## src/rtl/clk_reset_gen.sv

```systemverilog
// Per-channel mclk divider (50% duty, glitch-free ratio change) with staggered, clock-aligned reset release.
// Optional CLK_RESET_GEN_STOP_EN adds ch_stop to park individual divided clocks low.
module clk_reset_gen #(
  parameter int NCH         = 3,
  parameter int DIVW        = 8,
  parameter int DIV_DEFAULT = 0,
  parameter int RST_HOLD    = 16,
  parameter int STAGGER     = 4
) (
  input  logic                mclk,
  input  logic                reset_n,
  input  logic [NCH*DIVW-1:0] div_cfg,
  input  logic                div_load,
  input  logic [NCH-1:0]      ch_soft_rst,
`ifdef CLK_RESET_GEN_STOP_EN
  input  logic [NCH-1:0]      ch_stop,
`endif
  output logic [NCH-1:0]      clk_out,
  output logic [NCH-1:0]      clk_en,
  output logic [NCH-1:0]      rst_n_out,
  output logic                ready
);

  localparam int CMAX = (RST_HOLD > STAGGER) ? RST_HOLD : STAGGER;
  localparam int CW   = $clog2(CMAX + 1);
  localparam int IW   = (NCH > 1) ? $clog2(NCH) : 1;
  localparam logic [DIVW-1:0] DEF_DIV = DIVW'(DIV_DEFAULT);

  typedef enum logic [1:0] {S_HOLD, S_RELEASE, S_STAGGER, S_RUN} state_t;

  logic [DIVW-1:0] cnt    [NCH];
  logic [DIVW-1:0] act    [NCH];
  logic [DIVW-1:0] shadow [NCH];
  logic [NCH-1:0]  run;
  logic [NCH-1:0]  at_end;
  logic [NCH-1:0]  rise;

  // rise is the cycle a divided clock goes 0->1; it also marks the period boundary.
  always_comb begin
    run    = '1;
    at_end = '0;
    rise   = '0;
    for (int i = 0; i < NCH; i++) begin
      at_end[i] = (cnt[i] == act[i]);
`ifdef CLK_RESET_GEN_STOP_EN
      run[i] = ~(ch_stop[i] & ~clk_out[i]);
`endif
      rise[i] = run[i] & at_end[i] & ~clk_out[i];
    end
  end

  always_ff @(posedge mclk) begin
    if (!reset_n) begin
      for (int i = 0; i < NCH; i++) begin
        cnt[i]    <= '0;
        act[i]    <= DEF_DIV;
        shadow[i] <= DEF_DIV;
      end
      clk_out <= '0;
      clk_en  <= '0;
    end else begin
      for (int i = 0; i < NCH; i++) begin
        if (!run[i]) begin
          cnt[i] <= '0;
        end else if (at_end[i]) begin
          cnt[i]     <= '0;
          clk_out[i] <= ~clk_out[i];
        end else begin
          cnt[i] <= cnt[i] + DIVW'(1);
        end
        if (rise[i]) act[i] <= shadow[i];
        if (div_load) shadow[i] <= div_cfg[i*DIVW +: DIVW];
      end
      clk_en <= rise;
    end
  end

  state_t          state, state_d;
  logic [CW-1:0]   tcnt, tcnt_d;
  logic [IW-1:0]   idx, idx_d;
  logic [NCH-1:0]  rel_set;

  always_ff @(posedge mclk) begin
    if (!reset_n) begin
      state <= S_HOLD;
      tcnt  <= '0;
      idx   <= '0;
      ready <= 1'b0;
    end else begin
      state <= state_d;
      tcnt  <= tcnt_d;
      idx   <= idx_d;
      ready <= (state == S_RUN);
    end
  end

  always_comb begin
    state_d = state;
    tcnt_d  = tcnt;
    idx_d   = idx;
    rel_set = '0;
    case (state)
      S_HOLD: begin
        if (tcnt == CW'(RST_HOLD - 1)) begin
          state_d = S_RELEASE;
          tcnt_d  = '0;
          idx_d   = '0;
        end else begin
          tcnt_d = tcnt + CW'(1);
        end
      end
      S_RELEASE: begin
        if (rise[idx]) begin
          rel_set[idx] = 1'b1;
          if (idx == IW'(NCH - 1)) begin
            state_d = S_RUN;
          end else begin
            state_d = S_STAGGER;
            tcnt_d  = '0;
          end
        end
      end
      S_STAGGER: begin
        if (tcnt == CW'(STAGGER - 1)) begin
          state_d = S_RELEASE;
          tcnt_d  = '0;
          idx_d   = idx + IW'(1);
        end else begin
          tcnt_d = tcnt + CW'(1);
        end
      end
      S_RUN:   state_d = S_RUN;
      default: state_d = S_HOLD;
    endcase
  end

  // Soft-reset release passes two channel-clock sync stages (advanced only on rise).
  logic [NCH-1:0] seq_rel, seq_rel_d;
  logic [NCH-1:0] sync1, sync1_d;
  logic [NCH-1:0] sync2, sync2_d;

  always_comb begin
    seq_rel_d = seq_rel | rel_set;
    sync1_d   = sync1;
    sync2_d   = sync2;
    for (int i = 0; i < NCH; i++) begin
      if (ch_soft_rst[i]) begin
        sync1_d[i] = 1'b0;
        sync2_d[i] = 1'b0;
      end else if (rise[i]) begin
        sync1_d[i] = 1'b1;
        sync2_d[i] = sync1[i];
      end
    end
  end

  always_ff @(posedge mclk) begin
    if (!reset_n) begin
      seq_rel   <= '0;
      sync1     <= '1;
      sync2     <= '1;
      rst_n_out <= '0;
    end else begin
      seq_rel   <= seq_rel_d;
      sync1     <= sync1_d;
      sync2     <= sync2_d;
      rst_n_out <= seq_rel_d & sync2_d;
    end
  end

endmodule

```

## config.mk

```make
export PLATFORM = asap7
export DESIGN_NAME = clk_reset_gen
export DESIGN_NICKNAME = d
export VERILOG_FILES = /design/src/rtl/clk_reset_gen.sv
export SDC_FILE = /design/constraint.sdc
export NUM_CORES = 1
export LEC_CHECK = 0
export BUFFER_PORTS_ARGS = -buffer_cell BUFx2_ASAP7_75t_R
export CELL_PAD_IN_SITES_DETAIL_PLACEMENT = 0
export CELL_PAD_IN_SITES_GLOBAL_PLACEMENT = 1
export CORE_MARGIN = 1
export CORE_UTILIZATION = 40
export CORNER = BC
export DETAILED_ROUTE_END_ITERATION = 10
export PLACE_DENSITY_LB_ADDON = 0.25
export SLEW_MARGIN = 20
export SYNTH_ARGS = -nofsm -noshare
export SYNTH_HDL_FRONTEND = slang
export SYNTH_SLANG_ARGS = --single-unit
```

## constraint.sdc

```tcl
# times in ps, capacitances in fF
create_clock -name mclk -period 191 [get_ports mclk]
set_input_delay 9.55 -clock mclk [delete_from_list [all_inputs] [get_ports mclk]]
set_output_delay 9.55 -clock mclk [all_outputs]
set_load 5 [all_outputs]
```

After elaboration in Yosys (flattened, before gate mapping). Memory sizes are Yosys's and may differ from the RTL's. Cells that the tools add are included. W data, S select, Z words.

Register bits: 28. Memory bits (writable): 72. Bits of input ports: 30. Output and inout bits: 10. Logic and storage cells: 141. Memories: 3.

Memories: act (words 3, width 8, rd ports 3, clocked after Yosys merged registers in 0, write ports 3, line 32) `logic [DIVW-1:0] act [NCH];`; cnt (words 3, width 8, rd ports 3, clocked after Yosys merged registers in 0, write ports 3, line 31) `logic [DIVW-1:0] cnt [NCH];`; shadow (words 3, width 8, rd ports 3, clocked after Yosys merged registers in 0, write ports 3, line 33) `logic [DIVW-1:0] shadow [NCH];`.

Add/subtract/negate cells: 5. Order comparisons: 2. Equality and inequality tests: 13. Multiplexer cells: 74. Bitwise logic cells: 20. Reductions and logical operators: 10.

Operators by type and width (number): $mux W8 (12); $mux W1 (46); $add A8 B1 Y8 const B (3); $eq A8 B8 Y1 (3); $mux W5 (4); $pmux W5 S3 (1); $or A1 B1 Y1 (12); $mux W2 (5); $reduce_and A3 Y1 (3); $ne A2 B2 Y1 const B (4); $pmux W2 S4 (1); $reduce_bool A2 Y1 (4); $eq A2 B2 Y1 const B (3); $mux W3 (2); $add A5 B1 Y5 const B (1); $eq A5 B2 Y1 const B (1); $eq A5 B4 Y1 const B (1); $pmux W2 S2 (1); $and A1 B1 Y1 (3); $and A3 B3 Y3 (1); $lt A2 B3 Y1 const B (1); $not A1 Y1 (3); $or A3 B3 Y3 (1); $reduce_bool A3 Y1 (1); 7 further kinds (7).

Logic depth before layout (Yosys ltp). Gate-level depths: netlist of run 1. An unclocked memory read counts as a cell.

Word-level depth: 9. Depth in mapped cells: 7. Depth with buffers taken out: 5.

Worst setup path before layout of run 1. Ideal clock, no wire load.

Kind: flip-flop to flip-flop. Start point: memory cnt[1][0]. End point: register rst_n_out[1]. Setup time: 15.4 ps. Data arrival time: 179.7 ps. Data required time: 175.6 ps. Path slack: -4.1 ps. Stages on the path, launching flop included: 7. Path buffers: 1. Period minus slack after synthesis: 195.1 ps. Path through: DFFHQNx1 XNOR2x1 AND4x1 AND3x4 BUFx6f AO21x1 AND5x2.

RTL lines: start, declared (line 31); end signal, assigned (line 167) `rst_n_out <= seq_rel_d & sync2_d;`; end, declared (line 20) `output logic [NCH-1:0] rst_n_out,`.

==> results.ini, run 1 <==
[critical_path]
cp-start-kind = flip-flop
cp.arrival_ps = 222
critPathCaptureType = flip-flop
worstPathRequired_ps = 227
path_max_fanout = 9
worstSetupPathType = reg -> reg

[synth]
synth_area_sq_um = 63.1
synthXorXnorAreaFrac_pct = 7.99
synth_seq_cells = 100
synth_comb_area_leader = simple AND/OR/NAND/NOR gates
yosysTopAreaCell = DFFHQNx1
synth_area_leaders = DFFHQNx1 (46%), NAND2x1 (7.5%), OA211x2 (7.0%)
post_synth_fa_ha_maj_area_fraction_pct = 0
ys_types = 34
yosysWarnings = 1
synth_compound_area_share_pct = 17.4
synth_nets = 462
synth_seq_area_share_pct = 46.2
syn_inst = 432
yosys.area_share.simple_pct = 22.8
synth.avg_cell_area_sq_um = 0.146
synth.top_cell.area_share_pct = 46.2

[timing]
period_share_pct = 97.3
skew_ps = 3.23
worstMarginPinSlew_ps = 75.7
hold_viol = 0
max_clock_freq_ghz = 5.38
finalCriticalPeriod_ps = 186
finalSetupViolCount = 0
rsz0062_at_grt = no
final.setup.worst_slack_ps = 5.09
slew_violations = 0
relSlewSlack_pct = 76.4

[routing]
drc = 0
drtAntennaViolNets = 0
num_vias = 4081
vias_per_cell = 6.15
drt_first_iter_violations = 60
drt_pass1_iterations = 4
wl_per_cell_um = 1.55
wl_um = 1030

[clock_tree]
cts_buffers = 9
root_buffer = BUFx4
cts_tree = built
clkTransAtPathRegs_ps = 21
cts.sink_count = 100
cts_max_path_buffers = 2
cts_max_level = 3
clk_latency_ps = 49

[global_routing]
grt_pass1_vias = 3866
grt_max_degree = 49
overflow = 0
grt_first_pass_wirelength_um = 1670
grt.total_usage_pct = 6.09

[placement]
numPortBuffers = 39
pre_cts_ws_ps = 4.23
hpwlAfterDp_um = 716
gp_congestion = 0.508
placed_area_sq_um = 69.6

[worst_hold_path]
hold_class = in -> reg

[floorplan]
ios = 40
fp.dieH_um = 14.6
die-area_sq_um = 212
initial_utilization_pct = 40.6
num_rows = 46
fp.dieW_um = 14.6
core_sq_um = 156

[layout]
final_layout_size_suffix_gt1_share_pct = 48.6
fin_area_sq_um = 77.1
num_antenna_cells = 0
area_delta_synth_final_pct = 22.2
finalNetCount = 598

[power]
cellPowerDensity_nw_per_um2 = 40600
vdd_drop_max_mv = 8.66
leakagePower_nw = 50.1
finalPower_mw = 3.13

[run_status]
status = finished, final reports clean

[flow_run]
drv_cap = 0

-- where the power goes --
part / total, mW / internal, mW / switching, mW
Combinational: 1.49 / 0.713 / 0.773
Clock: 0.443 / 0.189 / 0.253
Sequential: 1.20 / 1.07 / 0.131
-- registers in the layout, summed over array words and instances (netlist names) --
register,cells
sync2,3
seq_rel,3
tcnt,5
ready,1
sync1,3
shadow,24
act,24
clk_en,3
idx,2
cnt,24
rst_n_out,3
clk_out,3
state,2
-- worst max-delay path: stages (launching register included) --
cell	delay, ps
DFFHQNx2	51
XNOR2x2	24
AND4x2	34
AND3x2	28
NAND2x2	18
OAI22x1	15
-- metal layers --
layer | GRT usage (%) | share of wire (%) | routed length [um]
M7 | 0 | 0 | 0
M4 | 2.01 | 4.6 | 47
M3 | 11.6 | 47 | 489
M2 | 13.6 | 44 | 456
M5 | 2.60 | 3.6 | 37
M6 | 0 | 0 | 0
-- cell usage after synthesis, drive strengths merged --
library cell  instances
NOR2                  3
BUF                  22
AO221                 2
AOI22                 2
DFFHQN              100
XNOR2                25
XOR2                  6
OR4                   5
OAI22                16
OR3                   7
OR2                  12
AO22                  2
AND4                 12
NAND3                 1
AO31                  3
INV                  40
AND5                  6
AO21                 13
AOI221                1
AND2                 17
OAI21                 5
OA211                38
AOI21                 1
AND3                 30
NAND2                57
OA21                  6
-- layout make-up --
type / instances / area [sq um]
inverters: 40 / 1.75
flip-flops and latches: 100 / 29.2
repair buffers: 147 / 11.4
fillers: 749 / 78.5
clock buffers: 14 / 1.53
well taps: 92 / 2.68
multi-input cells: 270 / 30.5
clock inverters: 1 / 0.0729
-- logic make-up after synthesis --
| family | Yosys count |
|---|---|
| AND/OR/NAND/NOR | 150 |
| flip-flops | 100 |
| AO/OA/AOI/OAI | 89 |
| buffers and inverters | 62 |
| XOR/XNOR | 31 |
-- stage by stage --
stage / hold slack [ps] / util (%) / cells / setup TNS [ps]
after floorplan: 13.7 / - / 432 / -0.832
after global placement: 29.7 / 44.7 / 570 / 0
after detailed placement: 29.8 / 44.7 / 570 / 0
after CTS: 0.143 / 48.4 / 641 / 0
after global routing: 0.0497 / 49.6 / 664 / 0
final: 2.50 / 49.6 / 664 / 0
-- final timing paths --
| path | from | to | slack, ps | depth (start not counted) |
|---|---|---|---|---|
| worst min-delay path | ch_soft_rst[2] | sync2[2] | 2 | 5 |
| worst min register to register | shadow[0][2] | act[0][2] | 35 | 1 |
| worst max register to register | cnt[2][2] | act[0][20] | 5 | 5 |
| worst max-delay path | cnt[2][2] | act[0][20] | 5 | 5 |
-- repair_timing --
action,CTS,global route
hold endpoints to repair,36,17
endpoints found under the setup margin,0,15
hold buffers,56,17
setup buffers,0,6
gates resized for setup,0,3
-- cells in the final DEF (no fill, tap or decap) --
master	instances
XNOR2x1	5
OAI21x1	5
AO221x1	2
BUFx3	32
AOI221x1	1
AND3x4	1
OA21x2	6
DFFHQNx2	3
OR2x2	12
BUFx6f	3
AOI22x1	2
AND5x2	2
AND4x2	2
DFFHQNx1	97
AND2x2	17
OR3x1	7
BUFx4	9
AO22x1	2
AO21x1	13
AND3x2	2
NOR2x1	3
AND3x1	27
BUFx4f	2
AO31x2	3
AND4x1	10
AOI21x1	1
XOR2x2	6
BUFx12	1
OR4x1	5
NAND2x1	54
INVx1	40
BUFx2	114
OAI22x1	16
AND5x1	4
XNOR2x2	20
NAND2x2	3
NAND3x2	1
OA211x2	38
INVx3	1
(Power assumes the default switching activity.)
==> run 2: changes to the inputs <==
Settings changed: CORE_MARGIN 1 to unset.
Clock period 191 ps to 220 ps, I/O delays scaled along.
==> run 2 against run 1 <==
Clock power is 5.0% lower. Sequential cell count stayed put. Non-clock buffer count is 45 lower. Highest routed layer unchanged. Routed wire length is 3.7% lower. Sequential power is 12% lower. Clock skew is 0.13 ps higher. Critical endpoint is now rst_n_out[0]. Count of clock-buffer cells in the layout stayed put. Cell area is 4.6% lower. Cell count is 6.6% lower. Largest cell class unchanged.
==> results.ini, run 2 (same netlist as run 1, synthesis figures left out) <==
[routing]
drt_pass1_iterations = 2
wl_per_cell_um = 1.60
drtAntennaViolNets = 0
drt_first_iter_violations = 38
num_vias = 3873
wl_um = 992
drc = 0
vias_per_cell = 6.25

[critical_path]
crit_path_max_incr_delay_ps = 53
cp-start-kind = flip-flop
worstPathRequired_ps = 261
path_buf_inv = 0
crit_chain = XNOR2x2, AND4x1, AND3x1, OR2x2, AND5x2
cp.arrival_ps = 241
critical_path.top_delay_family = simple AND/OR/NAND/NOR gates
crit_slowest_cell = DFFHQNx1
worstSetupPathType = reg -> reg
path_max_fanout = 7
critPathCaptureType = flip-flop

[layout]
finalNetCount = 553
final_common_cell = DFFHQNx1
top_regs = act (24), cnt (24), shadow (24)
final_core_util_pct = 47.3
num_antenna_cells = 0
area_delta_synth_final_pct = 16.5
final_layout_size_suffix_gt1_share_pct = 43.4
final_cell_mix = DFFHQNx1 (100), BUFx2 (95), NAND2x1 (54)

[clock_tree]
cts_max_path_buffers = 2
cts_buffers = 9
cts_max_level = 3
cts.sink_count = 100
root_buffer = BUFx4
clk_latency_ps = 49
clkTransAtPathRegs_ps = 22
cts_tree = built

[floorplan]
initial_utilization_pct = 40.6
num_rows = 46
fp.dieH_um = 14.6
core_sq_um = 156
die-area_sq_um = 212
fp.dieW_um = 14.6
ios = 40

[global_routing]
overflow = 0
grt.total_usage_pct = 6.03
grt_pass1_vias = 3809
grt_max_degree = 49
grt_first_pass_wirelength_um = 1670

[run_status]
status = finished, final reports clean

[timing]
period_share_pct = 91.1
final.setup.worst_slack_ps = 19.5
hold_viol = 0
worstMarginPinSlew_ps = 86.7
finalCriticalPeriod_ps = 200
hold-worst-slack_ps = 3.04
relSlewSlack_pct = 72.9
finalSetupViolCount = 0
slew_violations = 0
rsz0062_at_grt = no
fin_tns_setup_ps = 0
skew_ps = 3.37
max_clock_freq_ghz = 4.99

[power]
vdd_drop_max_mv = 10.2
leakagePower_nw = 45.6
cellPowerDensity_nw_per_um2 = 35800

[placement]
pre_cts_ws_ps = 17.6
gp_congestion = 0.514
numPortBuffers = 39
hpwlAfterDp_um = 691

[flow_run]
drv_cap = 0

[worst_hold_path]
hold_class = in -> reg

run 2: cell types whose count changed in the layout (fill, tap and decap cells not counted), sizes merged:
cell	delta
BUF	-45
INV	+1
run 2: report_power, final:
| group | internal [mW] | switching [mW] |
|---|---|---|
| sequential | 0.928 | 0.127 |
| combinational | 0.524 | 0.631 |
| clock | 0.197 | 0.225 |
run 2: what timing repair did:
action                                 4_1_cts  5_1_grt
endpoints found under the hold margin       33        1
hold buffers                                55        1
setup buffers                                0        0
resized for setup                            0        0
run 2: through the flow:
| step | power [mW] | cell area [sq um] | instances |
|---|---|---|---|
| after floorplan | 2.15 | 63.1 | 432 |
| after global placement | 2.22 | 67.6 | 548 |
| after detailed placement | 2.22 | 67.6 | 548 |
| after CTS | 2.65 | 73.5 | 619 |
| after global routing | 2.73 | 73.6 | 620 |
| final | 2.63 | 73.6 | 620 |
run 2: worst paths after layout:
check	slack, ps	to	depth (start not counted)	startpoint
min reg2reg	37	act[0][22]	1	shadow[0][22]
min	3	shadow[0][23]	4	div_cfg[23]
max reg2reg	20	rst_n_out[0]	5	cnt[0][1]
max	20	rst_n_out[0]	5	cnt[0][1]
run 2: layout make-up:
| type | instances | area, sq um |
|---|---|---|
| fill | 793 | 82.0 |
| timing repair buffer | 102 | 7.65 |
| inverter | 40 | 1.75 |
| sequential | 100 | 29.2 |
| tap | 92 | 2.68 |
| multi-input combinational | 270 | 30.4 |
| clock buffer | 14 | 1.74 |
| clock inverter | 2 | 0.146 |
run 2: routing by layer:
layer  up-vias  routed length [um]  global-route usage [%]
M7           -                   0                       0
M6           0                   0                       0
M5           0                  34                    2.37
M4          33                  53                    1.97
M3         120                 466                    11.5
M2        2065                 438                    13.7
M1        1655                   -                       -
run 2: worst min-delay path, stage by stage:
cell	delay (ps)
BUFx2	10
BUFx2	12
BUFx2	12
OA211x2	21
==> run 3: changes to the inputs <==
Settings changed: CORE_UTILIZATION 40 to 45.
==> run 3 against run 2 <==
Hold slack worse by 0.35 ps. Highest routed layer unchanged. Clock power shrank 10%. Maximum frequency is 1.7% lower. Global-route usage grew 0.52 points. Sequential share of layout area fell by 0.66 points. Cell area grew 1.7%. Non-clock buffer count increased by 19. Largest cell class unchanged. Critical path type unchanged. Combinational power about the same. Via count increased by 3.5%.
==> results.ini, run 3 (same netlist as run 1, synthesis figures left out) <==
[critical_path]
path_buf_inv = 0
cp.arrival_ps = 246
worstPathRequired_ps = 262
critPathCaptureType = flip-flop
critical_path.top_delay_family = simple AND/OR/NAND/NOR gates
path_max_fanout = 7
crit_chain = XNOR2x2, AND4x1, AND3x1, OR2x2, AND5x2
crit_path_max_incr_delay_ps = 56
cp-start-kind = flip-flop
crit_slowest_cell = DFFHQNx1
worstSetupPathType = reg -> reg

[clock_tree]
cts_resized = 0
cts.sink_count = 100
cts_max_path_buffers = 2
root_buffer = BUFx4
cts_tree = built
cts_max_level = 3
cts_buffers = 9
clk_latency_ps = 52
clkTransAtPathRegs_ps = 23

[global_routing]
m2_usage_pct = 14.4
grt_max_degree = 50
grt-busiest-layer = M2
grt.total_usage_pct = 6.55
grt_first_pass_wirelength_um = 1650
grt_pass1_vias = 3838
m3_usage_pct = 12.7
overflow = 0
m4_usage_pct = 2.62

[power]
switching_share_pct = 38.7
switchingPower_mw = 1.01
power_frac_clock_pct = 14.6
internal_power_mw = 1.59
combPwrFrac_pct = 44.8
vdd_drop_max_mv = 11.3
cellPowerDensity_nw_per_um2 = 34700
finalPower_mw = 2.60
leakagePower_nw = 46.1
seq_power_share_pct = 40.6

[floorplan]
initial_utilization_pct = 46.2
die-area_sq_um = 192
fp.dieW_um = 13.8
core_sq_um = 137
ios = 40
num_rows = 43
fp.dieH_um = 13.8

[timing]
hold_viol = 0
fin_tns_setup_ps = 0
worstMarginPinSlew_ps = 110
period_share_pct = 92.7
skew_ps = 5.08
finalCriticalPeriod_ps = 204
finalSetupViolCount = 0
final.setup.worst_slack_ps = 16.0
max_clock_freq_ghz = 4.90
rsz0062_at_grt = no
slew_violations = 0
relSlewSlack_pct = 65.6

[layout]
fill_cells = 666
final_layout_size_suffix_gt1_share_pct = 45.2
finalNetCount = 572
final_cell_mix = BUFx2 (114), DFFHQNx1 (100), NAND2x1 (54)
top_regs = act (24), cnt (24), shadow (24)
final_common_cell = BUFx2
final_core_util_pct = 54.7
fin_area_sq_um = 74.8
area_delta_synth_final_pct = 18.5
num_antenna_cells = 0

[routing]
drt_first_iter_violations = 69
drc = 0
vias_per_cell = 6.34
drt_pass1_iterations = 4
wl_um = 983
drtAntennaViolNets = 0
num_vias = 4008
wl_per_cell_um = 1.56

[placement]
hpwlAfterDp_um = 666
numPortBuffers = 39
placed_area_sq_um = 67.4
gp_congestion = 0.515
pre_cts_ws_ps = 15.9

[run_status]
status = finished, final reports clean

[flow_run]
drv_cap = 0

[worst_hold_path]
hold_class = in -> reg

## run 3: metrics by stage
step / std cells / hold WS [ps]
after floorplan: 432 / 15.2
after global placement: 543 / 29.8
after detailed placement: 543 / 29.7
after CTS: 618 / 0.0263
after global routing: 632 / 0.127
final: 632 / 2.69
## run 3: repair_timing
action	CTS	global route
endpoints found under the hold margin	36	14
setup endpoints to repair	0	0
setup buffers	0	0
hold buffers	60	14
## run 3: layout make-up
type | instances | area, sq um | share of cell area [%]
Multi-Input combinational cell | 270 | 30.4 | 40.7
Sequential cell | 100 | 29.2 | 39.0
Timing Repair Buffer | 121 | 9.00 | 12.0
Tap cell | 86 | 2.51 | 3.35
Inverter | 40 | 1.75 | 2.34
Clock buffer | 10 | 0.991 | 1.33
Clock inverter | 5 | 0.977 | 1.31
## run 3: power by group through the flow
| stage | registers (mW) | clock network, mW | logic, mW |
|---|---|---|---|
| 2_1_floorplan | 1.07 | 0 | 1.08 |
| 3_3_place_gp | 1.09 | 0 | 1.14 |
| 3_5_place_dp | 1.09 | 0 | 1.14 |
| 4_1_cts | 1.06 | 0.385 | 1.17 |
| 5_1_grt | 1.07 | 0.404 | 1.22 |
| 6_report | 1.06 | 0.379 | 1.16 |
## run 3: worst paths after layout
check	start	to	slack (ps)	depth (start not counted)
worst max-delay path	cnt[0][0]	rst_n_out[0]	16	5
worst min-delay path	div_cfg[4]	shadow[0][4]	3	4
worst min register to register	shadow[0][2]	act[0][2]	35	1
worst max register to register	cnt[0][0]	rst_n_out[0]	16	5
## run 3: routing by layer
layer  vias up  wire, um
M1        1692         -
M2        2159       422
M3         132       469
M4          25        61
M5           0        29
M6           0         0
M7           -         0
## run 3: worst min-delay path, delay by kind of cell
family / cells / cell delay, ps
buffers and inverters: 3 / 35
AOI/OAI and AO/OA: 1 / 21
